$ cat config.mk
export PLATFORM = asap7
export DESIGN_NAME = tx_framer
export DESIGN_NICKNAME = d
export VERILOG_FILES = /design/src/rtl/tx_framer.sv
export SDC_FILE = /design/constraint.sdc
export NUM_CORES = 1
export LEC_CHECK = 0
export ABC_AREA = 1
export BUFFER_PORTS_ARGS = -buffer_cell BUFx2_ASAP7_75t_R
export CORE_MARGIN = 1.2
export CORE_UTILIZATION = 30
export CORNER = BC
export DETAILED_ROUTE_END_ITERATION = 16
export GPL_TIMING_DRIVEN = 0
export PLACE_DENSITY_LB_ADDON = 0.25
export SYNTH_ARGS = -nofsm -noshare
export SYNTH_HDL_FRONTEND = slang
export SYNTH_SLANG_ARGS = --single-unit
$ cat constraint.sdc
# times in ps, capacitances in fF
create_clock -name clk -period 290 [get_ports clk]
set_input_delay 43.5 -clock clk [delete_from_list [all_inputs] [get_ports clk]]
set_output_delay 43.5 -clock clk [all_outputs]
set_load 2 [all_outputs]
$ cat src/rtl/tx_framer.sv
// Transmit framer: buffers a fixed-length payload with a running XOR checksum,
// then serializes preamble, sync, payload and checksum MSB-first on bit_en strobes.
module tx_framer #(
  parameter logic [7:0] PREAMBLE       = 8'hAA,
  parameter int         PREAMBLE_BYTES = 2,
  parameter logic [7:0] SYNC           = 8'hD3,
  parameter int         PAYLOAD_BYTES  = 8
) (
  input  logic       clk,
  input  logic       rst,
  input  logic [7:0] din,
  input  logic       din_valid,
  output logic       din_ready,
  input  logic       start,
  input  logic       abort,
  input  logic       bit_en,
  output logic       dout,
  output logic       busy,
  output logic       done
);

  localparam logic [2:0] S_IDLE     = 3'd0;
  localparam logic [2:0] S_FILL     = 3'd1;
  localparam logic [2:0] S_READY    = 3'd2;
  localparam logic [2:0] S_PREAMBLE = 3'd3;
  localparam logic [2:0] S_SYNC     = 3'd4;
  localparam logic [2:0] S_PAYLOAD  = 3'd5;
  localparam logic [2:0] S_CHECK    = 3'd6;
  localparam logic [2:0] S_END      = 3'd7;

  localparam logic [3:0] LAST_PAY = 4'(PAYLOAD_BYTES - 1);
  localparam logic [3:0] LAST_PRE = 4'(PREAMBLE_BYTES - 1);

  logic [2:0] state;
  logic [3:0] wr_cnt;
  logic [7:0] csum;
  logic [7:0] shreg;
  logic [2:0] bit_cnt;
  logic [3:0] byte_idx;
  logic [7:0] mem [16];
  logic       accept;

  assign din_ready = (state == S_IDLE) || (state == S_FILL);
  assign accept    = din_valid && din_ready && !abort;

  // Payload storage carries no reset; contents are only read after a full fill.
  always_ff @(posedge clk) begin
    if (accept) mem[wr_cnt] <= din;
  end

  always_ff @(posedge clk or posedge rst) begin
    if (rst) begin
      state    <= S_IDLE;
      wr_cnt   <= '0;
      csum     <= '0;
      shreg    <= '0;
      bit_cnt  <= '0;
      byte_idx <= '0;
      dout     <= 1'b0;
      busy     <= 1'b0;
      done     <= 1'b0;
    end else begin
      done <= 1'b0;
      if (abort) begin
        state  <= S_IDLE;
        wr_cnt <= '0;
        csum   <= '0;
        dout   <= 1'b0;
        busy   <= 1'b0;
      end else begin
        case (state)
          S_IDLE, S_FILL: begin
            if (din_valid) begin
              wr_cnt <= wr_cnt + 4'd1;
              csum   <= csum ^ din;
              state  <= (wr_cnt == LAST_PAY) ? S_READY : S_FILL;
            end
          end
          S_READY: begin
            if (start) begin
              busy     <= 1'b1;
              state    <= S_PREAMBLE;
              shreg    <= PREAMBLE;
              bit_cnt  <= '0;
              byte_idx <= '0;
            end
          end
          S_PREAMBLE, S_SYNC, S_PAYLOAD, S_CHECK: begin
            if (bit_en) begin
              dout    <= shreg[7];
              shreg   <= {shreg[6:0], 1'b0};
              bit_cnt <= bit_cnt + 3'd1;
              // Byte boundary: load the next byte and advance the state together.
              if (bit_cnt == 3'd7) begin
                case (state)
                  S_PREAMBLE: begin
                    if (byte_idx == LAST_PRE) begin
                      shreg    <= SYNC;
                      state    <= S_SYNC;
                      byte_idx <= '0;
                    end else begin
                      shreg    <= PREAMBLE;
                      byte_idx <= byte_idx + 4'd1;
                    end
                  end
                  S_SYNC: begin
                    shreg    <= mem[4'd0];
                    state    <= S_PAYLOAD;
                    byte_idx <= '0;
                  end
                  S_PAYLOAD: begin
                    if (byte_idx == LAST_PAY) begin
                      shreg <= csum;
                      state <= S_CHECK;
                    end else begin
                      shreg    <= mem[byte_idx + 4'd1];
                      byte_idx <= byte_idx + 4'd1;
                    end
                  end
                  default: state <= S_END;
                endcase
              end
            end
          end
          S_END: begin
            if (bit_en) begin
              dout   <= 1'b0;
              busy   <= 1'b0;
              done   <= 1'b1;
              wr_cnt <= '0;
              csum   <= '0;
              state  <= S_IDLE;
            end
          end
          default: state <= S_IDLE;
        endcase
      end
    end
  end

endmodule

$ cat asap7_excerpts/config.mk
# From asap7/config.mk (excerpt)
# A value set with ?= is a default, which the design's own settings replace.
export DONT_USE_CELLS          = *x1p*_ASAP7* *xp*_ASAP7*
export DONT_USE_CELLS          += SDF* ICG*
export MIN_ROUTING_LAYER       ?= M2
export MIN_CLK_ROUTING_LAYER   ?= M4
export MAX_ROUTING_LAYER       ?= M7
$ cat asap7_excerpts/tech.lef
# From asap7/lef/asap7_tech_1x_201209.lef (excerpt)
LAYER M2
  TYPE ROUTING ;
  DIRECTION HORIZONTAL ;
  WIDTH 0.018 ;
  PITCH 0.045 0.036 ;
END M2
LAYER M3
  TYPE ROUTING ;
  DIRECTION VERTICAL ;
  PITCH 0.036 ;
  WIDTH 0.018 ;
END M3
LAYER M4
  TYPE ROUTING ;
  DIRECTION HORIZONTAL ;
  PITCH 0.048 ;
  WIDTH 0.024 ;
END M4
LAYER M5
  TYPE ROUTING ;
  DIRECTION VERTICAL ;
  PITCH 0.048 ;
  WIDTH 0.024 ;
END M5
LAYER M6
  TYPE ROUTING ;
  DIRECTION HORIZONTAL ;
  PITCH 0.064 ;
  WIDTH 0.032 ;
END M6
LAYER M7
  TYPE ROUTING ;
  DIRECTION VERTICAL ;
  PITCH 0.064 ;
  WIDTH 0.032 ;
  TYPE ROUTING ;
  DIRECTION VERTICAL ;
END M7
# From asap7/lef/asap7sc7p5t_28_R_1x_220121a.lef (excerpt)
SITE asap7sc7p5t
  CLASS CORE ;
  SIZE 0.054 BY 0.270 ;
END asap7sc7p5t
$ cat asap7_excerpts/setRC.tcl
# From asap7/setRC.tcl (excerpt)
# kohm/um and fF/um, for estimates until the routed wires are extracted.
set_layer_rc -layer M2 -resistance 4.62311E-02 -capacitance 1.84542E-01
set_layer_rc -layer M3 -resistance 3.63251E-02 -capacitance 1.53955E-01
set_layer_rc -layer M4 -resistance 2.03083E-02 -capacitance 1.89434E-01
set_layer_rc -layer M5 -resistance 1.93005E-02 -capacitance 1.71593E-01
set_layer_rc -layer M6 -resistance 1.18619E-02 -capacitance 1.76146E-01
set_layer_rc -layer M7 -resistance 1.25311E-02 -capacitance 1.47030E-01
set_wire_rc -signal -resistance 3.23151E-02 -capacitance 1.73323E-01
set_wire_rc -clock -resistance 5.13971E-02 -capacitance 1.44549E-01
$ cat asap7_excerpts/cells.lib
/* An excerpt, not the whole library; the values are those that the flow read. It holds, for a
   selection of cell families, the type with the most instances after synthesis of run 1. It also
   covers part of the worst setup path after synthesis of run 1. Some of that path's arcs have their
   delay table, in full. Further tables are examples, with their first few index points only. Units
   and nominal conditions, the same in each file, are given once. Other cells, attributes and tables
   are omitted. */
/* asap7/lib/NLDM/asap7sc7p5t_INVBUF_RVT_FF_nldm_220122.lib.gz */
library (asap7sc7p5t_INVBUF_RVT_FF_nldm_211120) {
  delay_model : table_lookup;
  capacitive_load_unit (1,ff);
  leakage_power_unit : "1pW";
  time_unit : "1ps";
  voltage_unit : "1V";
  nom_temperature : 0;
  nom_voltage : 0.77;
  operating_conditions (PVT_0P77V_0C) {
    process : 1;
    temperature : 0;
    voltage : 0.77;
  }
  lu_table_template (delay_template_7x7_x1) {
    variable_1 : input_net_transition;
    variable_2 : total_output_net_capacitance;
  }
  cell (INVx1_ASAP7_75t_R) {
    area : 0.04374;
    leakage_power () {
      value : 32.6162;
    }
    pin (Y) {
      direction : output;
      function : "!A";
      timing () {
        related_pin : "A";
        timing_sense : negative_unate;
        timing_type : combinational;
        cell_rise (delay_template_7x7_x1) {
          index_1 ("5, 10, 20, 40, 80, 160, 320");
          index_2 ("0.72, 1.44, 2.88, 5.76, 11.52, 23.04, 46.08");
          values ( \
            "5.14806, 7.10554, 10.9386, 18.4988, 33.611, 63.8098, 124.057", \
            "6.61307, 8.77241, 12.5882, 20.1878, 35.2695, 65.3812, 125.717", \
            "8.68634, 11.5546, 16.0743, 23.6779, 38.7117, 68.7532, 129.057", \
            "11.5826, 15.3862, 21.4407, 30.6086, 45.8807, 76.0423, 136.01", \
            "15.5679, 20.7902, 28.861, 41.2033, 59.6935, 89.9615, 149.886", \
            "21.3729, 28.3053, 39.0587, 55.8996, 80.5968, 117.616, 178.899", \
            "30.1036, 39.2435, 53.6985, 75.924, 109.691, 159.007, 233.942" \
          );
        }
      }
    }
    pin (A) {
      direction : input;
      capacitance : 0.683716;
    }
  }
}
/* asap7/lib/NLDM/asap7sc7p5t_SIMPLE_RVT_FF_nldm_211120.lib.gz */
library (asap7sc7p5t_SIMPLE_RVT_FF_nldm_250407) {
  lu_table_template (delay_template_7x7) {
    variable_1 : input_net_transition;
    variable_2 : total_output_net_capacitance;
  }
  power_lut_template (power_template_7x7) {
    variable_1 : input_transition_time;
    variable_2 : total_output_net_capacitance;
  }
  cell (NOR2x1_ASAP7_75t_R) {
    area : 0.08748;
    cell_leakage_power : 45.8729;
    leakage_power () {
      value : 45.8729;
    }
    pin (Y) {
      direction : output;
      function : "(!A * !B)";
      timing () {
        related_pin : "B";
        timing_sense : negative_unate;
        timing_type : combinational;
        cell_fall (delay_template_7x7) {
          index_1 ("5, 10, 20, 40, 80, 160, 320");
          index_2 ("0.72, 1.44, 2.88, 5.76, 11.52, 23.04, 46.08");
          values ( \
            "5.76459, 7.58798, 11.061, 17.8188, 31.1867, 57.8425, 111.108", \
            "7.09374, 9.07232, 12.5792, 19.3799, 32.7821, 59.4597, 112.744", \
            "8.81029, 11.4265, 15.6103, 22.5113, 35.9617, 62.696, 115.993", \
            "11.1162, 14.5169, 20.0074, 28.5541, 42.3803, 69.1332, 122.453", \
            "14.1667, 18.6409, 25.8586, 37.1815, 54.4579, 82.1005, 135.469", \
            "18.2503, 24.149, 33.5791, 48.4299, 71.3225, 106.142, 161.47", \
            "23.5388, 31.4111, 43.8414, 63.4648, 93.5587, 139.744, 209.659" \
          );
        }
      }
      internal_power () {
        related_pin : "B";
        rise_power (power_template_7x7) {
          index_1 ("5, 10, 20");
          index_2 ("0.72, 1.44");
          values ( \
            "0.582777, 0.596245", \
            "0.567803, 0.578972", \
            "0.565157, 0.570824" \
          );
        }
      }
    }
    pin (A) {
      direction : input;
      capacitance : 1.08944;
    }
    pin (B) {
      direction : input;
      capacitance : 1.10419;
    }
  }
}
/* asap7/lib/NLDM/asap7sc7p5t_SEQ_RVT_FF_nldm_220123.lib */
library (asap7sc7p5t_SEQ_RVT_FF_nldm_220123) {
  power_lut_template (passive_power_template_7x1) {
    variable_1 : input_transition_time;
  }
  cell (DFFHQNx1_ASAP7_75t_R) {
    area : 0.2916;
    leakage_power () {
      value : 150.698;
    }
    pin (QN) {
      direction : output;
      function : "IQN";
    }
    pin (CLK) {
      direction : input;
      capacitance : 0.52201;
      internal_power () {
        when : "(!D * !QN)";
        fall_power (passive_power_template_7x1) {
          index_1 ("5, 10, 20");
          values ( \
            "0.729938, 0.724046, 0.718802" \
          );
        }
      }
    }
    pin (D) {
      direction : input;
      capacitance : 0.62135;
    }
    ff (IQN,IQNN) {
      clocked_on : "CLK";
      next_state : "!D";
    }
  }
}
== Word level (Yosys, flattened, before mapping) ==
Memory sizes are Yosys's and may differ from the RTL's.
Index checks and enable logic that the tools add are counted.
Storage, ports and cells
  memories: 1
  RAM bits: 128
  register bits after elaboration: 33
Memories
  mem: words 16, width 8, read ports 2, clocked after memory_dff 0, wr ports 1, line 40  | logic [7:0] mem [16];
Cells by class
  eq/ne operators: 23
  add/subtract/negate cells: 3
  bitwise logic cells: 2
  mux-type cells: 48
  reductions and logical operators: 17
Operators by type and width (number)
  $mux W8: 7
  $mux W4: 8
  $pmux W8 S2: 2
  $mux W3: 10
  $pmux W8 S3: 1
  $ne A3 B3 Y1 const B: 6
  $pmux W4 S2: 2
  $eq A3 B3 Y1 const B: 5
  $reduce_and A7 Y1: 2
  $ne A4 B4 Y1 const B: 3
  $pmux W3 S4: 1
  $pmux W4 S3: 1
  $mux W1: 10
  $pmux W3 S3: 1
  $reduce_and A3 Y1: 3
  $reduce_bool A3 Y1: 3
  $add A4 B1 Y4 const B: 2
  $eq A4 B3 Y1 const B: 2
  $xor A8 B8 Y8: 1
  $mux W7: 1
  $eq A3 B2 Y1 const B: 2
  $ne A2 B2 Y1 const B: 3
  $pmux W3 S2: 1
  $eq A4 B1 Y1 const B: 1
  other kinds (13): 15

== Depth between registers and ports, before layout ==
Gate-level depths: netlist of run 1.
  depth after elaboration: 7
  mapped depth: 11

== Worst setup path before layout of run 1 ==
OpenSTA, ideal clock, no wires.
  kind: flip-flop to flip-flop
  from: register state[0]
  to: register byte_idx[2]
  setup slack: 45.0 ps
  arrival: 229.7 ps
  library setup time: 15.3 ps
  period minus slack after synthesis: 245.0 ps
  buffers on the path: 1
  stages on the path, launching flop included: 10
  data required time: 274.7 ps
  path through: DFFASRHQNx1 -> INVx1 -> NOR2x1 -> AOI21x1 -> OA21x2 -> NAND2x2 -> BUFx12f -> NOR2x2 -> NAND2x2 -> OAI21x1
Between the ends
  cells in the longest elaborated chain, start to end: 5
  elaborated cells on any way between the ends: 17
  classes of those cells: eq/ne: 10; mux: 4; reduce/logical: 3
Ends and longest elaborated chain
  start: declaration: line 34  | logic [2:0] state;
  start signal: assignment: line 76  | state <= (wr_cnt == LAST_PAY) ? S_READY : S_FILL;
  $eq A3 B3 Y1 or $eq A3 B2 Y1 (tied branches): line 71, 95
  $pmux W4 S3: line 95  | case (state)
  $mux W4: line 94  | if (bit_cnt == 3'd7) begin
  $mux W4: line 89  | if (bit_en) begin
  $pmux W4 S2: line 71  | case (state)
  end signal: assignment: line 103  | byte_idx <= byte_idx + 4'd1;
  end signal: assignment: line 117  | byte_idx <= byte_idx + 4'd1;
  end: declaration: line 39  | logic [3:0] byte_idx;
Parallel ways exist; a longest one is shown, timed or not. The select of a mux whose other input is x is not followed.
A chain may end at the register's enable or synchronous reset.

== Worst setup path in the final report of run 1 ==
  from: register byte_idx[0]
  to: register shreg[1]
Between the ends
  cells in the longest elaborated chain, start to end: 7
  elaborated cells on any way between the ends: 8
  classes of those cells: add/sub: 1; eq/ne: 1; mux: 5; memory: 1
Ends and longest elaborated chain
  $add A4 B1 Y4: line 116  | shreg <= mem[byte_idx + 4'd1];
  $mem_v2 Z16 W8
  $mux W8 *: line 112  | if (byte_idx == LAST_PAY) begin
  $pmux W8 S3 *: line 95
  $mux W8 *: line 94
  $mux W8 *: line 89
  $pmux W8 S2 *: line 71
  end signal: assignment: line 91  | shreg <= {shreg[6:0], 1'b0};
  end signal: assignment: line 107  | shreg <= mem[4'd0];
  end signal: assignment: line 113  | shreg <= csum;
  end: declaration: line 37  | logic [7:0] shreg;
Mark *: on every way between the ends. The rest lies on a longest branch, timed or not. The select of a mux whose other input is x is not followed.

== Cells and area after synthesis of run 1, for the excerpt's cell types ==
Instances and area
  NOR2x1: number 148, area 12.947 um2
  INVx1: number 140, area 6.124 um2
  DFFHQNx1: number 128, area 37.325 um2
  types not in the excerpt (26): number 567, area 67.418 um2
  total: number 983, area 123.813 um2

== Slew, load and delay along the worst setup path after synthesis of run 1 ==
OpenSTA, ideal clock, no wires.
Launch
  kind: flip-flop to flip-flop
  launch clock arrival: 0.0 ps
Arcs
  DFFASRHQNx1: arc CLK->QN, transitions rise->fall, slew at the input 0.0 ps, load capacitance 6.06 fF, cell delay 55.7 ps, output arrival 55.7 ps
  INVx1: arc A->Y, transitions fall->rise, slew at the input 41.8 ps, load capacitance 5.88 fF, cell delay 31.4 ps, output arrival 87.1 ps
  NOR2x1: arc B->Y, transitions rise->fall, slew at the input 42.4 ps, load capacitance 1.24 fF, cell delay 13.8 ps, output arrival 100.9 ps
  AOI21x1: arc B->Y, transitions fall->rise, slew at the input 17.7 ps, load capacitance 9.52 fF, cell delay 34.1 ps, output arrival 134.9 ps
  OA21x2: arc A1->Y, transitions rise->rise, slew at the input 59.8 ps, load capacitance 5.36 fF, cell delay 33.3 ps, output arrival 168.3 ps
  NAND2x2: arc B->Y, transitions rise->fall, slew at the input 21.0 ps, load capacitance 3.92 fF, cell delay 11.6 ps, output arrival 179.9 ps
  BUFx12f: arc A->Y, transitions fall->fall, slew at the input 15.2 ps, load capacitance 11.75 fF, cell delay 17.2 ps, output arrival 197.2 ps
  NOR2x2: arc A->Y, transitions fall->rise, slew at the input 9.6 ps, load capacitance 4.55 fF, cell delay 12.1 ps, output arrival 209.3 ps
  NAND2x2: arc B->Y, transitions rise->fall, slew at the input 19.1 ps, load capacitance 3.38 fF, cell delay 10.6 ps, output arrival 219.9 ps
  OAI21x1: arc A1->Y, transitions fall->rise, slew at the input 13.8 ps, load capacitance 0.62 fF, cell delay 9.8 ps, output arrival 229.7 ps
At the end point
  arrival: 229.7 ps
  data required time: 274.7 ps
  setup slack: 45.0 ps

==> impl_metrics.tcl, run 1 <==
set metrics [dict create \
    outcome "finished, final reports clean" \
    nFillCells 1934 \
    synth.top_cell.area_share_pct 30.1 \
    clockBufferDepth 2 \
    fmax_mhz 3690 \
    ys_warn_count 1 \
    maxSlewHeadroom_pct 32.2 \
    setup_tns_ps 0 \
    start_util_pct 30.6 \
    grt_pass1_wl_mm 4.52 \
    dp_hpwl_mm 2.19 \
    cts.htree.levels 4 \
    grt-ovfl-total 0 \
    critPathMaxFanout 10 \
    postSynthAreaPerCell_um2 0.126 \
    synth-seq-area-share_pct 40.2 \
    critPathSlowestCell "NAND2x1" \
    rows 74 \
    dieArea_um2 516 \
    min_from "din[2]" \
    rsz0062_at_grt "false" \
    dr.first_iter.drc_count 163 \
    multi_input_area_um2 63.3 \
    required_ps 347 \
    die_y_um 22.7 \
    num_io_pins 18 \
    crit_arrival_ps 328 \
    finalCritPeriodShare_pct 93.6 \
    start_kind "flip-flop" \
    cts_root_buf "BUFx4" \
    r2r_cells 10 \
    vdd_drop_max_v 0.00786 \
    drt-m2-wl_mm 1.40 \
    path_clk_slew_ps 16 \
    p_per_area_nw_per_um2 20400 \
    synth_ff_type "DFFHQNx1" \
    maxCapViolations 0 \
    whs_path_depth 2 \
    drt-total-wl_mm 3.07 \
    fin_crit_ps 271 \
    route.detailed.drc 0 \
    hp-class "in -> reg" \
    end_kind "flip-flop" \
    diodes 0 \
    seqCellArea_um2 49.8 \
    nets 1071 \
    syn_area_um2 124 \
    skew_ps 5.33 \
    total_power_uw 2810 \
    yosysTopAreaCell "DFFHQNx1" \
    gr-usage-all-layers_pct 7.26 \
    num_vias 8535 \
    cts_buffers 17 \
    portBuffers 15 \
    grt_max_degree 34 \
    wl_m3_mm 1.49 \
    numClockSinks 161 \
    tritoncts "built" \
    coreArea_um2 405 \
    setup_viol 0 \
    hold_violations 0 \
    detail_route.vias_per_cell 7.01 \
    drive_above_1_share_pct 17.0 \
    final_cell_area_um2 138 \
    p_leak_uw 0.0850 \
    fin_util_pct 34.1 \
    critPathLaunch "byte_idx[0]$_DFFE_PP0P_" \
    slowest_delay_ps 45 \
    ant_nets 0 \
    m4RoutedLength_um 138 \
    firstDrtPassIters 3 \
    async_flop_share_pct 20.5 \
    reg2reg_from "byte_idx[0]$_DFFE_PP0P_" \
    grt_pass1_vias 7491 \
    worst_slew_pin_slew_ps 217 \
    netlist_instances 983 \
    syn_to_final_growth_pct 11.4 \
    crit_type "reg -> reg" \
    die_x_um 22.7 \
    synth.top_cells.by_area "DFFHQNx1 30%, NOR2x1 10%, DFFASRHQNx1 10%" \
    avgRoutedWirePerCell_um 2.52 \
    synth_cell_type_count 29 \
    slew_viol_final 0 \
    clk_latency_ps 66 \
    place.gp.congestion 0.562 \
    cp_cell_sequence "BUFx2 -> NAND2x1 -> INVx1 -> BUFx3 -> AOI22x1 -> AOI21x1 -> OAI21x1 -> NAND2x1 -> AOI21x1 -> OAI21x1" \
    cts_resized 0 \
    postPlaceCellArea_um2 131 \
    synth-seq-cells 161 \
]
synth_stat cells, types with 6 or more instances:
master,n
NOR2x1,148
INVx1,140
DFFHQNx1,128
AO21x1,113
NAND2x1,106
OA21x2,52
AOI22x1,49
AOI21x1,48
OAI21x1,41
BUFx2,34
DFFASRHQNx1,33
AND3x1,17
BUFx3,16
NOR3x1,12
OR4x1,11
AND2x2,6
flip-flops by register name, indices dropped and copies added, names as in the netlist:
name / cells
done: 1
state: 3
byte_idx: 4
wr_cnt: 4
mem: 128
dout: 1
shreg: 8
csum: 8
bit_cnt: 3
busy: 1
worst paths after layout:
path | end | slack [ps]
max in group asynchronous | byte_idx[3]$_DFFE_PP0P_ | 217
setup / recovery | shreg[1]$_DFFE_PP0P_ | 19
min in group asynchronous | busy$_DFFE_PP0P_ | 28
setup reg to reg | shreg[1]$_DFFE_PP0P_ | 19
hold reg to reg | dout$_DFFE_PP0P_ | 38
hold / removal | mem[3][2]$_DFFE_PP_ | 1
layout by cell type, fill, tap and decap left out, types with 6 or more instances in the layout:
cell type and count:
DFFHQNx1 128, AOI21x1 48, DFFASRHQNx1 33, BUFx2 54, AND2x2 6, OA21x2 52
INVx1 140, NAND2x1 106, BUFx10 16, NOR3x1 12, AND3x1 17, TIEHIx1 33
BUFx3 19, NOR2x1 148, OR4x1 11, OAI21x1 41, AO21x1 113, AOI22x1 49
through the flow:
step	std cells	setup slack, ps	hold WS, ps
2_1_floorplan	1015	45.0	36.9
3_3_place_gp	1178	15.3	38.8
3_5_place_dp	1178	17.8	38.0
4_1_cts	1215	10.7	0.248
5_1_grt	1218	11.0	0.963
6_report	1218	18.7	1.38
timing repair:
action / in CTS / in global routing
hold endpoints to repair: 6 / 0
hold buffers: 5 / 0
setup endpoints to repair: 0 / 2
setup buffers: 0 / 3
critical path: cells and delay by family (launching register included):
| kind | cells | cell delay (ps) |
|---|---|---|
| flops | 1 | 39 |
| buf+inv | 3 | 94 |
| simple gates | 2 | 56 |
| compound gates | 5 | 66 |
report_power, final:
| part | switching [uW] | internal, uW |
|---|---|---|
| combinational | 526 | 300 |
| sequential | 77.0 | 1050 |
| clock | 395 | 468 |
| total | 999 | 1820 |
cells by family after synthesis:
group | synth area share (%)
DFF | 40.2
AOI/OAI and AO/OA | 26.9
and+or+nand+nor | 23.7
other | 0.0353
buffers and inverters | 8.60
xor gates and xnor gates | 0.518
metal layers:
metal,vias up,global-route usage [%],part of all wire [%]
M1,3295,-,-
M2,4922,18.2,46
M3,282,14.4,49
M4,36,1.32,4.5
M5,0,1.35,1.4
M6,0,0,0
M7,-,0,0
cell type report:
type                    instances  share of cell area, %
multi-input cells             625                   45.9
flip-flops and latches        161                   36.1
inverters                     144                   4.61
clock buffers                  21                   3.24
well taps                     148                   3.13
plain buffers                  52                   3.11
clock inverters                11                   1.63
repair buffers                 23                   1.25
tie cells                      33                   1.05
(Power assumes the default switching activity.)
==> run 2: changes to the inputs <==
Settings changed: BUFFER_PORTS_ARGS -buffer_cell BUFx2_ASAP7_75t_R to -buffer_cell BUFx4_ASAP7_75t_R, SLEW_MARGIN from default to 20.
==> impl_metrics.tcl, run 2 (synthesized netlist as in run 1, its figures left out) <==
set metrics [dict create \
    outcome "finished, final reports clean" \
    start_kind "flip-flop" \
    place_inst 1178 \
    numClockSinks 161 \
    cts_resized 0 \
    cts.htree.levels 4 \
    tritoncts "built" \
    detail_route.vias_per_cell 7.05 \
    finalCritPeriodShare_pct 94.8 \
    ant_nets 0 \
    hold_violations 0 \
    cp_cell_sequence "BUFx3 -> NAND2x1 -> INVx1 -> BUFx3 -> AOI22x1 -> AOI21x1 -> OAI21x1 -> NAND2x1 -> AOI21x1 -> OAI21x1" \
    die_y_um 22.7 \
    total_power_uw 2790 \
    maxCapViolations 0 \
    m4RoutedLength_um 182 \
    num_vias 8570 \
    end_kind "flip-flop" \
    instances_no_fill 1216 \
    r2r_cells 10 \
    crit_type "reg -> reg" \
    fin_crit_ps 275 \
    dp_hpwl_mm 2.20 \
    reg2reg_from "byte_idx[1]$_DFFE_PP0P_" \
    num_io_pins 18 \
    nFillCells 1953 \
    avgRoutedWirePerCell_um 2.53 \
    cts_buffers 17 \
    dieArea_um2 516 \
    drive_above_1_share_pct 16.9 \
    final_cell_mix "148 x NOR2x1, 140 x INVx1, 128 x DFFHQNx1" \
    slowest_delay_ps 39 \
    crit_arrival_ps 323 \
    top_register "mem" \
    route.detailed.drc 0 \
    dr.first_iter.drc_count 151 \
    worstReg2RegEnd "shreg[5]$_DFFE_PP0P_" \
    final_common_cell "NOR2x1" \
    skew_ps 5.03 \
    path_clk_slew_ps 17 \
    setup_slack_ps 15.2 \
    maxSlewHeadroom_pct 32.8 \
    gr-usage-all-layers_pct 7.38 \
    min_from "din[2]" \
    cts_root_buf "BUFx4" \
    rows 74 \
    postPlaceCellArea_um2 131 \
    vdd_drop_max_v 0.00588 \
    portBuffers 15 \
    slew_viol_final 0 \
    setup_viol 0 \
    hp-class "in -> reg" \
    grt_max_degree 34 \
    diodes 0 \
    clockBufferDepth 2 \
    drt-total-wl_mm 3.07 \
    r2r_setup_slack_ps 15 \
    required_ps 338 \
    critPathMaxFanout 10 \
    clk_latency_ps 66 \
    fmax_mhz 3640 \
    final_cell_area_um2 138 \
    grt_pass1_vias 7578 \
    holdPathEnd "mem[11][2]$_DFFE_PP_" \
    p_per_area_nw_per_um2 20300 \
    wl_m3_mm 1.47 \
    worst_slew_pin_slew_ps 215 \
    start_util_pct 30.6 \
    rsz0062_at_grt "false" \
    nets 1069 \
    firstDrtPassIters 4 \
    whs_path_depth 2 \
    pre_cts_ws_ps 18.4 \
    critPathSlowestCell "DFFASRHQNx1" \
    reg_top3 "mem: 128 flops, csum: 8 flops, shreg: 8 flops" \
    die_x_um 22.7 \
    coreArea_um2 405 \
    place.gp.congestion 0.567 \
    top_layer_used "M5" \
    largest_register_ffs 128 \
    syn_to_final_growth_pct 11.2 \
    drt-m2-wl_mm 1.38 \
    p_leak_uw 0.0853 \
    grt-ovfl-total 0 \
    setup_tns_ps 0 \
    grt_pass1_wl_mm 4.56 \
]
run 2: cell count changes in the layout (fill, tap and decap cells not counted), sizes merged:
cell / previous run / this run
CKINVDC: 5 / 3
INV: 150 / 151
BUF: 96 / 95
run 2: per-stage QoR:
step	hold WS, ps	utilization (%)
after floorplan	36.9	-
after global placement	38.9	32.4
after detailed placement	38.6	32.4
after CTS	2.53	33.9
after global routing	1.20	34.0
final	3.34	34.0
run 2: cell type report:
cell class | count | area, um^2 | area share, %
Buffer | 52 | 4.29 | 3.11
Clock buffer | 22 | 4.51 | 3.27
Tap cell | 148 | 4.32 | 3.13
Inverter | 144 | 6.36 | 4.62
Tie cell | 33 | 1.44 | 1.05
Sequential cell | 161 | 49.8 | 36.2
Timing Repair Buffer | 21 | 2.03 | 1.47
Clock inverter | 10 | 1.62 | 1.18
Multi-Input combinational cell | 625 | 63.3 | 46.0
run 2: routing by layer:
metal	vias up	GRT usage, %
M1	3292	-
M2	4914	18.4
M3	319	14.3
M4	45	1.81
M5	0	1.43
M6	0	0
M7	-	0
run 2: critical path: cells and delay by family, from the launching register on:
kind	cells	cell delay, ps
buf+inv	3	92
compound gates	5	61
simple gates	2	52
flops	1	39
run 2: what timing repair did:
action                     in CTS  in global routing
setup endpoints to repair       0                  5
setup buffers                   0                  4
hold buffers                    2                  0
hold endpoints to repair        3                  0
run 2: report_power, final:
group / switching, uW / total, uW / internal, uW
sequential: 77.8 / 1130 / 1050
combinational: 528 / 830 / 302
clock: 372 / 834 / 462
total: 978 / 2790 / 1810
run 2: how the worst max path moves through the flow:
| stage | startpoint | to | slack, ps | cells past startpoint |
|---|---|---|---|---|
| global placement | state[0]$_DFFE_PP0P_ | shreg[1]$_DFFE_PP0P_ | 15 | 8 |
| CTS | state[0]$_DFFE_PP0P_ | shreg[1]$_DFFE_PP0P_ | 12 | 8 |
| finish | byte_idx[1]$_DFFE_PP0P_ | shreg[5]$_DFFE_PP0P_ | 15 | 10 |
| detailed placement | state[0]$_DFFE_PP0P_ | shreg[1]$_DFFE_PP0P_ | 18 | 8 |
| global route | byte_idx[0]$_DFFE_PP0P_ | shreg[1]$_DFFE_PP0P_ | 11 | 10 |
| floorplan | state[0]$_DFFE_PP0P_ | byte_idx[2]$_DFFE_PP0P_ | 45 | 9 |
==> run 3: changes to the inputs <==
Settings changed: CELL_PAD_IN_SITES_DETAIL_PLACEMENT from default to 1, CELL_PAD_IN_SITES_GLOBAL_PLACEMENT from default to 2.
==> impl_metrics.tcl, run 3 (synthesized netlist as in run 1, its figures left out) <==
set metrics [dict create \
    maxCapViolations 0 \
    die_y_um 22.7 \
    setup_slack_ps 14.5 \
    cpLargestDelayFamily "buffers and inverters" \
    gr-usage-all-layers_pct 7.91 \
    dieArea_um2 516 \
    fin_crit_ps 276 \
    holdWs_ps 2.71 \
    slew_viol_final 0 \
    clk_latency_ps 66 \
    vdd_drop_max_v 0.00439 \
    numClockSinks 161 \
    syn_to_final_growth_pct 11.1 \
    outcome "finished, final reports clean" \
    slowest_delay_ps 44 \
    place.gp.congestion 0.567 \
    end_kind "flip-flop" \
    worst_slew_pin_slew_ps 223 \
    pre_cts_ws_ps 15.9 \
    drt-m2-wl_mm 1.58 \
    cts_root_buf "BUFx4" \
    critPathSlowestCell "NAND2x1" \
    final_cell_mix "148 x NOR2x1, 139 x INVx1, 128 x DFFHQNx1" \
    dp_hpwl_mm 2.39 \
    cts_buffers 17 \
    largest_register_ffs 128 \
    required_ps 349 \
    crit_arrival_ps 334 \
    nets 1065 \
    fmax_mhz 3630 \
    dr.first_iter.drc_count 119 \
    final_common_cell "NOR2x1" \
    tritoncts "built" \
    path_clk_slew_ps 14 \
    die_x_um 22.7 \
    diodes 0 \
    p_leak_uw 0.0852 \
    m4RoutedLength_um 112 \
    wl_m3_mm 1.54 \
    route.detailed.drc 0 \
    reg_top3 "mem: 128 flops, csum: 8 flops, shreg: 8 flops" \
    drt-total-wl_mm 3.30 \
    grt_pass1_wl_mm 4.83 \
    critPathMaxFanout 10 \
    detail_route.vias_per_cell 7.02 \
    rows 74 \
    portBuffers 15 \
    skew_ps 5.02 \
    grt-ovfl-total 0 \
    finalCritPeriodShare_pct 95.0 \
    avgRoutedWirePerCell_um 2.72 \
    rsz0062_at_grt "false" \
    maxSlewHeadroom_pct 30.2 \
    hold_violations 0 \
    grt_max_degree 34 \
    start_kind "flip-flop" \
    coreArea_um2 405 \
    clockBufferDepth 2 \
    critical_path_buf_inv_count 3 \
    cp_cell_sequence "BUFx2 -> NAND2x1 -> INVx1 -> BUFx3 -> AOI22x1 -> AOI21x1 -> OAI21x1 -> NAND2x1 -> AOI21x1 -> OAI21x1" \
    start_util_pct 30.6 \
    cts.htree.levels 4 \
    setup_viol 0 \
    crit_type "reg -> reg" \
    num_io_pins 18 \
    num_vias 8497 \
    p_per_area_nw_per_um2 20800 \
    hp-class "in -> reg" \
    grt_pass1_vias 7809 \
    drive_above_1_share_pct 16.6 \
    firstDrtPassIters 3 \
    top_register "mem" \
    ant_nets 0 \
    setup_tns_ps 0 \
]
[run 3: area by class of cell]
type                            count  area [um^2]
Clock inverter                      6         1.02
Buffer                             52         4.29
Inverter                          144         6.37
Timing Repair Buffer               17         1.68
Tap cell                          148         4.32
Tie cell                           33         1.44
Sequential cell                   161         49.8
Multi-Input combinational cell    625         63.3
Fill cell                        2352          267
Clock buffer                       25         5.37
[run 3: path summary, 6_finish.rpt]
path / startpoint / end / slack [ps] / cells after the start
min in group asynchronous: rst / bit_cnt[0]$_DFFE_PP0P_ / 40 / 2
max in group asynchronous: rst / csum[6]$_DFFE_PP0P_ / 210 / 2
hold reg to reg: dout$_DFFE_PP0P_ / dout$_DFFE_PP0P_ / 39 / 1
hold / removal: din[2] / mem[3][2]$_DFFE_PP_ / 3 / 2
setup / recovery: byte_idx[0]$_DFFE_PP0P_ / shreg[1]$_DFFE_PP0P_ / 14 / 10
setup reg to reg: byte_idx[0]$_DFFE_PP0P_ / shreg[1]$_DFFE_PP0P_ / 14 / 10
[run 3: layer usage]
layer	track usage (%)	vias up	part of all wire, %
M7	0	-	0
M3	15.2	232	47
M1	-	3282	-
M2	20.2	4943	48
M6	0	0	0
M5	1.83	0	1.9
M4	1.27	40	3.4
[run 3: report_power, final]
part / switching, uW / internal (uW)
Clock: 358 / 539
Combinational: 532 / 302
Sequential: 77.6 / 1050
[run 3: per-stage QoR]
stage / utilization [%] / std cells / power, uW / instance area, um^2
after global placement: 32.4 / 1178 / 1980 / 131
after CTS: 34.0 / 1211 / 2870 / 138
after detailed placement: 32.4 / 1178 / 1990 / 131
final: 34.0 / 1211 / 2860 / 138
after floorplan: - / 1015 / 1850 / 125
after global routing: 34.0 / 1211 / 2940 / 138
[run 3: repair_timing]
action / in CTS / in global routing
hold buffers: 2 / 0
endpoints found under the hold margin: 3 / 0
setup buffers: 0 / 0
gates resized for setup: 0 / 1
setup endpoints to repair: 0 / 2
